<file path="config.mk">
export PLATFORM = ihp-sg13g2
export DESIGN_NAME = serial_port_controller
export DESIGN_NICKNAME = d
export VERILOG_FILES = /design/src/rtl/serial_pkg.sv /design/src/rtl/byte_fifo.sv /design/src/rtl/serial_port_controller.sv
export SDC_FILE = /design/constraint.sdc
export NUM_CORES = 1
export LEC_CHECK = 0
export BUFFER_PORTS_ARGS = -buffer_cell sg13g2_buf_2
export CAP_MARGIN = 20
export CORE_UTILIZATION = 65
export DETAILED_ROUTE_END_ITERATION = 12
export PLACE_DENSITY = 0.87
export REMOVE_ABC_BUFFERS = 1
export SETUP_SLACK_MARGIN = 0.02
export SYNTH_ARGS = -nofsm -noshare
export SYNTH_HDL_FRONTEND = slang
export SYNTH_SLANG_ARGS = --single-unit
</file>
<file path="constraint.sdc">
create_clock -name clock -period 4.4 [get_ports clock]
set_clock_uncertainty 0.15 [all_clocks]
set_input_delay 0.22 -clock clock [delete_from_list [all_inputs] [get_ports clock]]
set_output_delay 0.22 -clock clock [all_outputs]
set_load 0.05 [all_outputs]
</file>
<file path="src/rtl/serial_pkg.sv">
// Shared definitions for the serial port controller: byte width and TX sequencer states.
package serial_pkg;

  localparam int BYTE_W = 8;

  typedef enum logic [1:0] {
    TX_IDLE,
    TX_WAIT_BUSY,
    TX_WAIT_DONE
  } tx_state_t;

endpackage

</file>
<file path="src/rtl/byte_fifo.sv">
// Show-ahead byte FIFO with registered occupancy count; push and pop in the same cycle
// are legal even when full.
module byte_fifo
  import serial_pkg::*;
#(
  parameter int DEPTH  = 16,
  parameter int ADDR_W = 4
) (
  input  logic              clock,
  input  logic              reset,
  input  logic              push,
  input  logic              pop,
  input  logic [BYTE_W-1:0] wr_data,
  output logic [BYTE_W-1:0] rd_data,
  output logic              full,
  output logic              empty,
  output logic [ADDR_W:0]   count
);

  logic [BYTE_W-1:0] mem [DEPTH];
  logic [ADDR_W-1:0] wr_ptr;
  logic [ADDR_W-1:0] rd_ptr;
  logic              do_push;
  logic              do_pop;

  assign empty   = (count == '0);
  assign full    = (count == (ADDR_W+1)'(DEPTH));
  assign do_pop  = pop && !empty;
  // A pop frees the slot this same cycle, so a push into a full FIFO can still land.
  assign do_push = push && (!full || do_pop);
  assign rd_data = empty ? '0 : mem[rd_ptr];

  always_ff @(posedge clock or posedge reset) begin
    if (reset) begin
      wr_ptr <= '0;
      rd_ptr <= '0;
      count  <= '0;
    end else begin
      if (do_push) wr_ptr <= wr_ptr + ADDR_W'(1);
      if (do_pop)  rd_ptr <= rd_ptr + ADDR_W'(1);
      if (do_push && !do_pop)
        count <= count + (ADDR_W+1)'(1);
      else if (do_pop && !do_push)
        count <= count - (ADDR_W+1)'(1);
    end
  end

  always_ff @(posedge clock) begin
    if (do_push) mem[wr_ptr] <= wr_data;
  end

endmodule

</file>
<file path="src/rtl/serial_port_controller.sv">
// Buffers byte traffic between the processor serial port and a UART core, with an RX and a
// TX FIFO and a sequencer that hands TX bytes to the UART over its busy handshake.
module serial_port_controller
  import serial_pkg::*;
#(
  parameter int DEPTH  = 16,
  parameter int ADDR_W = 4
) (
  input  logic              clock,
  input  logic              reset,
  input  logic [BYTE_W-1:0] cpu_wrdata_in,
  input  logic              cpu_wren_in,
  input  logic              cpu_rden_in,
  output logic [BYTE_W-1:0] cpu_rddata_out,
  output logic              cpu_valid_out,
  output logic              cpu_ready_out,
  input  logic [BYTE_W-1:0] uart_rx_data_in,
  input  logic              uart_rx_valid_in,
  output logic [BYTE_W-1:0] uart_tx_data_out,
  output logic              uart_tx_start_out,
  input  logic              uart_tx_busy_in,
  output logic [ADDR_W:0]   rx_count_out,
  output logic [ADDR_W:0]   tx_count_out,
  output logic              overflow_out,
  input  logic              overflow_clr_in
);

  logic              rx_full;
  logic              rx_empty;
  logic              tx_full;
  logic              tx_empty;
  logic              tx_push;
  logic              tx_pop;
  logic              rx_drop;
  logic              tx_drop;
  logic [BYTE_W-1:0] tx_head;
  tx_state_t         tx_state;

  byte_fifo #(.DEPTH(DEPTH), .ADDR_W(ADDR_W)) rx_fifo (
    .clock   (clock),
    .reset   (reset),
    .push    (uart_rx_valid_in),
    .pop     (cpu_rden_in),
    .wr_data (uart_rx_data_in),
    .rd_data (cpu_rddata_out),
    .full    (rx_full),
    .empty   (rx_empty),
    .count   (rx_count_out)
  );

  byte_fifo #(.DEPTH(DEPTH), .ADDR_W(ADDR_W)) tx_fifo (
    .clock   (clock),
    .reset   (reset),
    .push    (tx_push),
    .pop     (tx_pop),
    .wr_data (cpu_wrdata_in),
    .rd_data (tx_head),
    .full    (tx_full),
    .empty   (tx_empty),
    .count   (tx_count_out)
  );

  // A TX write into a full FIFO is dropped even if the sequencer pops in the same cycle.
  assign tx_push = cpu_wren_in && !tx_full;
  assign tx_drop = cpu_wren_in && tx_full;
  assign rx_drop = uart_rx_valid_in && rx_full && !cpu_rden_in;
  assign tx_pop  = (tx_state == TX_IDLE) && !tx_empty && !uart_tx_busy_in;

  assign cpu_valid_out = !rx_empty;
  assign cpu_ready_out = !tx_full;

  always_ff @(posedge clock or posedge reset) begin
    if (reset) begin
      tx_state          <= TX_IDLE;
      uart_tx_start_out <= 1'b0;
      uart_tx_data_out  <= '0;
    end else begin
      uart_tx_start_out <= 1'b0;
      case (tx_state)
        TX_IDLE: begin
          if (tx_pop) begin
            uart_tx_data_out  <= tx_head;
            uart_tx_start_out <= 1'b1;
            tx_state          <= TX_WAIT_BUSY;
          end
        end
        TX_WAIT_BUSY: begin
          if (uart_tx_busy_in) tx_state <= TX_WAIT_DONE;
        end
        TX_WAIT_DONE: begin
          if (!uart_tx_busy_in) tx_state <= TX_IDLE;
        end
        default: tx_state <= TX_IDLE;
      endcase
    end
  end

  // A new drop in the same cycle as a clear keeps the flag set.
  always_ff @(posedge clock or posedge reset) begin
    if (reset)
      overflow_out <= 1'b0;
    else if (rx_drop || tx_drop)
      overflow_out <= 1'b1;
    else if (overflow_clr_in)
      overflow_out <= 1'b0;
  end

endmodule

</file>
## Word level (Yosys, flattened, before mapping)

Memories as Yosys holds them, arrays and structs flattened. A register that Yosys moved wholly into a read port is not among the register bits.
Index checks and enable logic that the tools add are counted.

| word-level totals | value |
|---|---|
| register bits | 30 |
| RAM bits | 256 |
| input bits | 23 |
| output and inout bits | 30 |
| word-level logic and storage cells | 78 |
| memories kept | 2 |

| operators by class | value |
|---|---|
| add/sub/neg operators | 8 |
| equal/unequal tests | 7 |
| muxes and demuxes | 17 |
| reductions and logical operators | 35 |

Memory list:

| name | words | width | rd ports | clocked after Yosys merged registers in | wr ports | RTL line | RTL |
|---|---|---|---|---|---|---|---|
| rx_fifo.mem | 16 | 8 | 1 | 0 | 1 | byte_fifo.sv:20 | `logic [BYTE_W-1:0] mem [DEPTH];` |
| tx_fifo.mem | 16 | 8 | 1 | 1 | 1 | byte_fifo.sv:20 |  |

Operators with widths:

| cell | number |
|---|---|
| 5-bit 2-to-1 mux | 4 |
| 4-bit by 1-bit adder with 4-bit output (second input constant) | 4 |
| 1-bit logical AND | 14 |
| 5-bit by 1-bit adder with 5-bit output (second input constant) | 2 |
| 5-bit equality test (second input constant) | 2 |
| 1-bit logical NOT | 10 |
| 5-bit logical NOT | 2 |
| 5-bit by 1-bit subtractor with 5-bit output (second input constant) | 2 |
| 1-bit 2-to-1 mux | 8 |
| 8-bit 2-to-1 mux | 1 |
| 2-bit 2-to-1 mux | 3 |
| 2-bit one-hot mux with 3 select lines | 1 |
| 2-bit nonzero test | 3 |
| 2-bit inequality test (second input constant) | 2 |
| 1-bit logical OR | 3 |
| 3-bit AND reduction | 1 |
| 2-bit by 1-bit equality test with 1-bit output (second input constant) | 1 |
| 2-bit equality test (second input constant) | 1 |
| 2-bit logical NOT | 1 |
| 2-bit by 1-bit inequality test with 1-bit output (second input constant) | 1 |
| 2-bit AND reduction | 1 |

## Longest topological paths before layout

Gate-level depths: netlist of run 1.

| logic depth | value |
|---|---|
| depth in word-level cells | 11 |
| depth in mapped cells | 9 |
| depth with buffers taken out | 6 |

## By module

From an unflattened synthesis of run 1, not the netlist that was laid out.

| unflattened totals | value |
|---|---|
| cell total of the unflattened synthesis | 1003 |
| area, all modules | 25878.7 µm² |

By module, submodules not included:

| module | times used | cells an instance | area an instance (µm²) | seq. area each (µm²) |
|---|---|---|---|---|
| byte_fifo (rx_fifo) | 1 | 490 | 12601.0 | 6907.4 |
| byte_fifo (tx_fifo) | 1 | 479 | 12394.1 | 6907.4 |
| serial_port_controller | 1 | 34 | 883.6 | 587.9 |

## Worst setup path before layout of run 1

OpenSTA, ideal clock, no wires.

| timing | value |
|---|---|
| path type | reg-to-output |
| from | register rx_fifo.count[0] |
| to | output cpu_rddata_out[0] |
| arrival time | 1.269 ns |
| required time | 4.030 ns |
| path slack | 2.761 ns |
| cell stages (with the launch flop) | 6 |
| path buffers | 2 |
| cells stage by stage | dfrbpq_1 -> buf_16 -> nor4_2 -> nand2b_1 -> buf_1 -> and2_1 |

| on the way | value |
|---|---|
| cells in the longest elaborated chain, start to end | 2 |

Ends and longest elaborated chain:

| what | RTL line | RTL |
|---|---|---|
| start, declared | byte_fifo.sv:17 | `output logic [ADDR_W:0] count` |
| start signal, assigned | byte_fifo.sv:42 | `count <= count + (ADDR_W+1)'(1);` |
| start signal, assigned | byte_fifo.sv:44 | `count <= count - (ADDR_W+1)'(1);` |
| 5-bit logical NOT | byte_fifo.sv:26 | `assign empty = (count == '0);` |
| 8-bit 2-to-1 mux | byte_fifo.sv:31 | `assign rd_data = empty ? '0 : mem[rd_ptr];` |
| end, declared | serial_port_controller.sv:14 | `output logic [BYTE_W-1:0] cpu_rddata_out,` |

No other way between the ends.

## Final worst setup path of run 1

| timing | value |
|---|---|
| from | register rx_fifo.rd_ptr[0] |
| to | output cpu_rddata_out[7] |

| on the way | value |
|---|---|
| cells in the longest elaborated chain, start to end | 2 |

Ends and longest elaborated chain:

| what | RTL line | RTL |
|---|---|---|
| start, declared | byte_fifo.sv:22 | `logic [ADDR_W-1:0] rd_ptr;` |
| start signal, assigned | byte_fifo.sv:40 | `if (do_pop) rd_ptr <= rd_ptr + ADDR_W'(1);` |
| memory read 16 x 8 bit | -- |  |
| 8-bit 2-to-1 mux | byte_fifo.sv:31 |  |

No other way between the ends.

==> results of run 1 <==
logic make-up after synthesis:
group                     share of synthesized area, %
and+or+nand+nor                                  4.357
buffers and inverters                            4.828
DFF                                              57.55
xor gates and xnor gates                         1.276
AOI/OAI and AO/OA                                1.173
muxes                                            30.79
other                                          0.02900
placed cells by master (no fill, tap or decap), types with 2 or more instances in the layout:
cell type and count:
dfrbpq_1 294, mux2_1 264, tiehi 256, mux4_1 76, buf_1 74, buf_2 52
buf_16 40, nand2_1 26, xnor2_1 20, o21ai_1 18, and2_1 13, dlygate4sd3_1 13
nand3_1 11, nor3_1 11, nor2_1 11, inv_1 10, buf_8 9, nand2b_1 8
a22oi_1 7, a21oi_1 6, nor2b_1 6, nand3b_1 5, nand4_1 5, nor4_1 4
and4_1 3, nand2_2 3, and3_1 3, or3_1 2, xor2_1 2, nor2_2 2
registers in the layout (all words and copies together), names as in the netlist:
signal             cells
tx_state               2
rx_fifo.rd_ptr         4
rx_fifo.count          5
uart_tx_start_out      1
tx_fifo.wr_ptr         4
rx_fifo.mem          128
tx_fifo.count          5
rx_fifo.wr_ptr         4
tx_fifo.rd_ptr         4
tx_fifo.mem          128
overflow_out           1
uart_tx_data_out       8
critical path, cell delays in order, from the launching register on:
cell and delay (ns):
dfrbpq_1 0.35, buf_1 0.32, buf_1 0.28, mux4_1 0.28, mux4_1 0.20, and2_1 0.10
buf_2 0.14
final timing paths:
kind,start,to,slack [ns],depth (start not counted)
max in group asynchronous,reset,rx_fifo.rd_ptr[3]$_DFFE_PP0P_,3.44,4
worst max-delay path,rx_fifo.rd_ptr[0]$_DFFE_PP0P_,cpu_rddata_out[7],2.06,6
worst min-delay path,overflow_clr_in,overflow_out$_DFFE_PP0P_,0.05,4
worst min register to register,rx_fifo.wr_ptr[1]$_DFFE_PP0P_,rx_fifo.wr_ptr[1]$_DFFE_PP0P_,0.14,1
min in group asynchronous,reset,tx_state[1]$_DFFE_PP0P_,0.08,2
worst max register to register,tx_fifo.count[0]$_DFFE_PP0P_,tx_fifo.mem[15][1]$_DFFE_PP_,2.33,4
routing by layer:
metal	track usage (%)	part of all wire, %	up-vias
Metal1	-	-	4071
Metal2	25.44	57	3693
Metal3	14.78	42	88
Metal4	0	1.1	2
Metal5	0	0.010	-
metrics by stage:
step           cells  utilization (%)
2_1_floorplan   1070                -
3_3_place_gp    1196            70.81
3_5_place_dp    1196            70.81
4_1_cts         1259            76.76
5_1_grt         1259            76.76
6_report        1259            76.76
area by class of cell:
| cell class | count | area (um^2) |
|---|---|---|
| timing repair buffer | 139 | 1221 |
| tie | 256 | 1858 |
| fill | 1303 | 8774 |
| clock inverter | 1 | 7.258 |
| clock buffer | 49 | 2027 |
| sequential | 294 | 14400 |
| multi-input combinational | 510 | 9409 |
| inverter | 10 | 54.43 |
power breakdown:
part / switching (W) / internal (W)
Combinational: 0.00128 / 0.00179
Clock: 0.000745 / 0.00147
Sequential: 0.000542 / 0.00537
==> results.toml, run 1 <==
[status]
status = "finished clean"

[cells_and_area]
final_nets = 1280
layout-drive-gt1-share_pct = 8.817
synthToLayoutAreaGrowth_pct = 15.79
n_antenna_cell = 0
fin_area_um2 = 28980

[floorplanning]
die_height_um = 231.2
initial_utilization_pct = 66.29
core_area_um2 = 37750
taps = 0
die_area_um2 = 53470
rows = 51
io_pins = 53
die_x_um = 231.2

[clocking]
htreeDepth = 3
path_clk_slew_ns = 0.02
cts_resized = 0
cts_made_buffers = 46
cts_buffer_depth = 3
clk_latency_ns = 0.30
cts.sinks = 294
post-cts-setup-buffers = 0
cts_hold_buf = 13
cts_tree = "built"
clockRootBuffer = "buf_8"

[setup_path]
worstSetupEndpointType = "output port"
critPathLaunchType = "register"
critPathKind = "reg2out"
worstPathArrival_ns = 1.97
cp.required_ns = 4.03
worst-path-max-fanout = 8

[sta]
rsz0062_at_grt = "false"
fmaxAchievable_ghz = 0.4270
drv_slew = 0
hold_slack_ns = 0.04692
drv_fanout = 0
worst_pin_slew_ns = 1.164
setup_ws_ns = 2.058
setup_viol = 0
fin_crit_sh_pct = 53.23
relSlewSlack_pct = 53.56
fin_crit_ns = 2.342
hold_viol_final = 0
final.setup.tns_ns = 0

[logic_synthesis]
postSynthAreaPerCell_um2 = 27.17
netlist_top_cells_area = "dfrbpq_1 (58%), mux2_1 (19%), mux4_1 (12%)"
synth_common_cells = "dfrbpq_1 (294), mux2_1 (264), mux4_1 (76)"
synth.most_common_cell = "dfrbpq_1"
yosysWarnings = 1
ys_types = 34
yosysSeqAreaShare_pct = 57.55
netlist_area_um2 = 25030
synth_top_cell_by_area = "dfrbpq_1"
syn-instance-count = 921
synthFlopType = "dfrbpq_1"
yosys.area.top_type_share_pct = 57.55
ys_ff_latch = 294

[global_route]
grt_pass1_vias = 8633
track_usage_pct = 9.769
grt-ovfl-total = 0
antenna_found_initial = 0
grt_max_degree = 9
grt_pass1_wl_mm = 62.14

[placement]
hpwl_mm = 28.89
portBuffers = 52
place_area_um2 = 26730
place_ws_ns = 2.359
place_congestion = 0.4839

[drt]
wl_metal4_um = 418
first_iter_violations = 460
drc_errors = 0
wl_metal2_mm = 22.42
wl_mm = 39.47
vias = 7854
first_pass_iters = 4
wl_per_cell_um = 31.35
drtAntennaViolNets = 0
via_per_inst = 6.238
wl_metal3_mm = 16.63

[flow_run]
cap_violations = 0

[pwr]
ir_drop_v = 0.006668
p_total_w = 0.01120
p_leak_nw = 790.8
p_per_area_nw_per_um2 = 386.4

[hold_path]
hold_path.class = "in2reg"
Note: power is estimated with default switching activity, not from simulation.
==> run 2, diff against run 1 <==
Settings changed: CORE_UTILIZATION 65 to 61, PLACE_DENSITY 0.87 to 0.82.
Clock period 4.4 ns to 2.4 ns, I/O delays scaled along.
==> run 2 against run 1 <==
Global-route usage is 0.86 points lower. First-iteration DRC count is 21% lower. Worst hold slack worse by 0.0066 ns. Combinational power is 81% higher.
==> results.toml, run 2 (same netlist as run 1, synthesis figures left out) <==
[status]
status = "finished clean"

[setup_path]
worstPathArrival_ns = 2.06
cp.required_ns = 2.42
worst-path-max-fanout = 8
ff2ff_setup_slack_ns = 0.36
critPathKind = "reg2reg"
worstSetupEndpointType = "register"
critPathLaunchType = "register"

[floorplanning]
initial_utilization_pct = 61.82
taps = 0
die_height_um = 237.6
io_pins = 53
die_area_um2 = 56430
core_area_um2 = 40480
rows = 53
die_x_um = 237.6

[drt]
drc_errors = 0
via_per_inst = 6.078
vias = 7701
wl_metal3_mm = 15.82
wl_per_cell_um = 29.86
first_iter_violations = 364
drtAntennaViolNets = 0
wl_mm = 37.84
first_pass_iters = 4
wl_metal4_um = 422
wl_metal2_mm = 21.60

[sta]
fin_crit_ns = 2.041
drv_slew = 0
fmaxAchievable_ghz = 0.4901
rsz0062_at_grt = "false"
hold_slack_ns = 0.04036
final.setup.tns_ns = 0
setup_ws_ns = 0.3594
relSlewSlack_pct = 57.17
setup_viol = 0
fin_crit_sh_pct = 85.02
drv_fanout = 0
hold_viol_final = 0
worst_pin_slew_ns = 1.074

[placement]
place_congestion = 0.4663
portBuffers = 52
hpwl_mm = 27.74
place_ws_ns = 0.3815

[pwr]
p_leak_nw = 950.1
p_per_area_nw_per_um2 = 702.6
ir_drop_v = 0.01346
p_total_w = 0.02044

[global_route]
grt_pass1_vias = 8386
grt_max_degree = 9
grt-ovfl-total = 0
antenna_found_initial = 0
grt_pass1_wl_mm = 59.13
track_usage_pct = 8.910

[cells_and_area]
layout-drive-gt1-share_pct = 9.077
synthToLayoutAreaGrowth_pct = 16.23
top_regs = "rx_fifo.mem: 128 flops, tx_fifo.mem: 128 flops, uart_tx_data_out: 8 flops"
final_nets = 1288
n_antenna_cell = 0
final_util_pct = 71.86
final_common_cell = "dfrbpq_1"
layout_common_cells = "dfrbpq_1 (294), mux2_1 (264), tiehi (256)"

[clocking]
cts.sinks = 294
clk_latency_ns = 0.31
clockRootBuffer = "buf_8"
cts_resized = 0
cts_buffer_depth = 3
htreeDepth = 3
cts_tree = "built"
path_clk_slew_ns = 0.02
cts_made_buffers = 46

[hold_path]
hold_path.class = "in2async"

[flow_run]
cap_violations = 0
[run 2: changes by cell type in the layout (fill, tap and decap cells not counted), sizes merged]
cell / delta
dlygate4sd3: +5
buf: +3
[run 2: final cells by class]
class	instances	area [um^2]
clock buffers	49	2027
clock inverters	1	7.258
fillers	1556	11390
inverters	10	54.43
multi-input cells	510	9409
flip-flops and latches	294	14400
tie cells	256	1858
repair buffers	147	1332
[run 2: worst max-delay path, stage by stage (launching register included)]
cell	delay, ns
dfrbpq_1	0.26
or4_2	0.17
o21ai_1	0.14
nor4_1	0.87
mux2_1	0.31
[run 2: per-stage QoR]
| stage | area, um^2 | std cells |
|---|---|---|
| floorplan | 25720 | 1070 |
| global placement | 26760 | 1199 |
| detailed placement | 26760 | 1199 |
| CTS | 29090 | 1267 |
| global route | 29090 | 1267 |
| finish | 29090 | 1267 |
[run 2: repair_timing]
action	CTS	global route
hold buffers	18	0
setup buffers	0	0
endpoints found under the hold margin	53	0
[run 2: final timing paths]
check	start	to	cells after the start
max in group asynchronous	reset	uart_tx_data_out[0]$_DFFE_PP0P_	4
hold / removal	reset	tx_fifo.count[2]$_DFFE_PP0P_	2
min in group clock	cpu_wrdata_in[6]	tx_fifo.mem[4][6]$_DFFE_PP_	3
hold reg to reg	tx_state[1]$_DFFE_PP0P_	tx_state[0]$_DFFE_PP0P_	1
setup / recovery	tx_fifo.count[0]$_DFFE_PP0P_	tx_fifo.mem[15][0]$_DFFE_PP_	4
setup reg to reg	tx_fifo.count[0]$_DFFE_PP0P_	tx_fifo.mem[15][0]$_DFFE_PP_	4
[run 2: per-layer routing]
layer,vias up,GRT usage [%],part of all wire [%]
Metal5,-,0,0
Metal3,70,13.31,42
Metal4,0,0,1.1
Metal2,3555,23.33,57
Metal1,4076,-,-
[run 2: power breakdown]
part / total (W) / switching, W / internal (W)
Sequential: 0.0108 / 0.000966 / 0.00984
Combinational: 0.00555 / 0.00226 / 0.00330
Clock: 0.00408 / 0.00139 / 0.00269
Total: 0.0204 / 0.00461 / 0.0158
==> run 3, diff against run 2 <==
Settings changed: BUFFER_PORTS_ARGS -buffer_cell sg13g2_buf_2 to -buffer_cell sg13g2_buf_4, CTS_CLUSTER_SIZE set to 8.
==> run 3 against run 2 <==
Count of clock-buffer cells in the layout stayed put. Final cell count hardly changed. Sequential share of layout area is 0.52 points lower. Routed wire length grew 1.5%. Non-clock buffer count decreased by 1. Setup slack worse by 0.058 ns. Utilization increased by 0.77 points. Flip-flop and latch count stayed put. Via count rose by 0.26%. Total power rose by 1.2%. Largest cell class unchanged.
==> results.toml, run 3 (same netlist as run 1, synthesis figures left out) <==
[status]
status = "finished clean"

[clocking]
cts_buffer_depth = 3
htreeDepth = 3
path_clk_slew_ns = 0.03
clk_latency_ns = 0.30
cts_made_buffers = 46
cts.sinks = 294
cts_tree = "built"
clockRootBuffer = "buf_8"

[hold_path]
hold_path.class = "in2async"

[drt]
first_pass_iters = 4
wl_metal4_um = 620
wl_metal3_mm = 15.32
vias = 7721
wl_metal2_mm = 22.46
wl_per_cell_um = 30.33
via_per_inst = 6.099
first_iter_violations = 346
wl_mm = 38.40
drc_errors = 0
drtAntennaViolNets = 0

[setup_path]
critPathKind = "reg2reg"
path_buf_inv = 0
worstSetupEndpointType = "register"
crit_family = "simple AND/OR/NAND/NOR gates"
worst-path-max-fanout = 8
cp_slowest_stage_delay_ns = 0.90
cp_slowest_cell = "nor4_1"
critPathLaunchType = "register"
crit_chain = "or4_2 -> o21ai_1 -> nor4_1 -> mux2_1"
cp.required_ns = 2.43
worstPathArrival_ns = 2.12

[floorplanning]
initial_utilization_pct = 61.82
io_pins = 53
taps = 0
die_height_um = 237.6
rows = 53
die_area_um2 = 56430
core_area_um2 = 40480
die_x_um = 237.6

[pwr]
p_clk_share_pct = 19.7
p_leak_nw = 939.0
p_sw_w = 0.004674
power_frac_comb_pct = 28.0
power.share.switching_pct = 22.60
p_per_area_nw_per_um2 = 703.3
p_seq_share_pct = 52.3
ir_drop_v = 0.008805
power.internal_w = 0.01600

[cells_and_area]
seq_area_um2 = 14400
layout_common_cells = "dfrbpq_1 (294), mux2_1 (264), tiehi (256)"
n_antenna_cell = 0
final_nets = 1287
synthToLayoutAreaGrowth_pct = 17.47
multi_input_area_um2 = 9409
final_common_cell = "dfrbpq_1"
fill_cells = 1533
final_util_pct = 72.62
layout-drive-gt1-share_pct = 9.242
finalNonFillerCells = 1266
top_regs = "rx_fifo.mem: 128 flops, tx_fifo.mem: 128 flops, uart_tx_data_out: 8 flops"

[placement]
place_congestion = 0.4627
hpwl_mm = 28.08
place_ws_ns = 0.3213
dpl.cell_count = 1200
portBuffers = 52

[sta]
fin_crit_ns = 2.099
setup_viol = 0
rsz0062_at_grt = "false"
relSlewSlack_pct = 55.44
final.setup.tns_ns = 0
drv_fanout = 0
fmaxAchievable_ghz = 0.4765
setup_ws_ns = 0.3013
fin_crit_sh_pct = 87.45
drv_slew = 0
worst_pin_slew_ns = 1.117
hold_viol_final = 0

[flow_run]
cap_violations = 0

[global_route]
grt-ovfl-total = 0
track_usage_pct = 9.186
grt_pass1_vias = 8471
grt_pass1_wl_mm = 60.82
grt_max_degree = 9
antenna_found_initial = 0
==> run 3: what timing repair did <==
item	CTS	global route
hold endpoints to repair	56	0
resized for setup	0	0
setup buffers	0	0
hold buffers	16	0
==> run 3: worst paths after layout <==
| path | startpoint | end | slack, ns | depth (start not counted) |
|---|---|---|---|---|
| max | tx_fifo.count[0]$_DFFE_PP0P_ | tx_fifo.mem[15][6]$_DFFE_PP_ | 0.30 | 4 |
| min | reset | overflow_out$_DFFE_PP0P_ | 0.02 | 2 |
| max reg2reg | tx_fifo.count[0]$_DFFE_PP0P_ | tx_fifo.mem[15][6]$_DFFE_PP_ | 0.30 | 4 |
| min reg2reg | tx_state[1]$_DFFE_PP0P_ | tx_state[0]$_DFFE_PP0P_ | 0.15 | 1 |
| max in group asynchronous | reset | rx_fifo.rd_ptr[3]$_DFFE_PP0P_ | 1.55 | 4 |
| min in group clock | cpu_wrdata_in[6] | tx_fifo.mem[1][6]$_DFFE_PP_ | 0.04 | 3 |
==> run 3: power groups by stage <==
stage / sequential, W / combinational [W] / clock, W
finish: 0.0108 / 0.00579 / 0.00408
global placement: 0.0108 / 0.00565 / 0
CTS: 0.0108 / 0.00583 / 0.00410
global route: 0.0110 / 0.00620 / 0.00427
detailed placement: 0.0109 / 0.00574 / 0
floorplan: 0.0110 / 0.00406 / 0
==> run 3: cell type report <==
class                      instances  area share, %
timing repair buffer             146          5.585
multi-input combinational        510          32.00
inverter                          10         0.1851
clock inverter                     1        0.02469
clock buffer                      49          6.893
sequential                       294          48.99
tie                              256          6.319
==> run 3: metal layers <==
| layer | global-route usage [%] | vias to the layer above | share of wire [%] |
|---|---|---|---|
| Metal5 | 0 | - | 0 |
| Metal4 | 0 | 0 | 1.6 |
| Metal3 | 13.25 | 87 | 40 |
| Metal2 | 24.65 | 3557 | 58 |
| Metal1 | - | 4077 | - |
==> run 3: worst reg2reg max path: stages, from the launching register on <==
cell and delay [ns]:
dfrbpq_1 0.27, or4_2 0.17, o21ai_1 0.16, nor4_1 0.90, mux2_1 0.33
==> run 3: per-stage QoR <==
step / hold slack (ns) / area, um^2 / power, W
finish: 0.02311 / 29400 / 0.02068
global placement: 0.1139 / 27110 / 0.01644
detailed placement: 0.1175 / 27110 / 0.01660
global route: 0.01937 / 29400 / 0.02148
CTS: 0.01597 / 29400 / 0.02076
floorplan: 0.02814 / 25720 / 0.01510
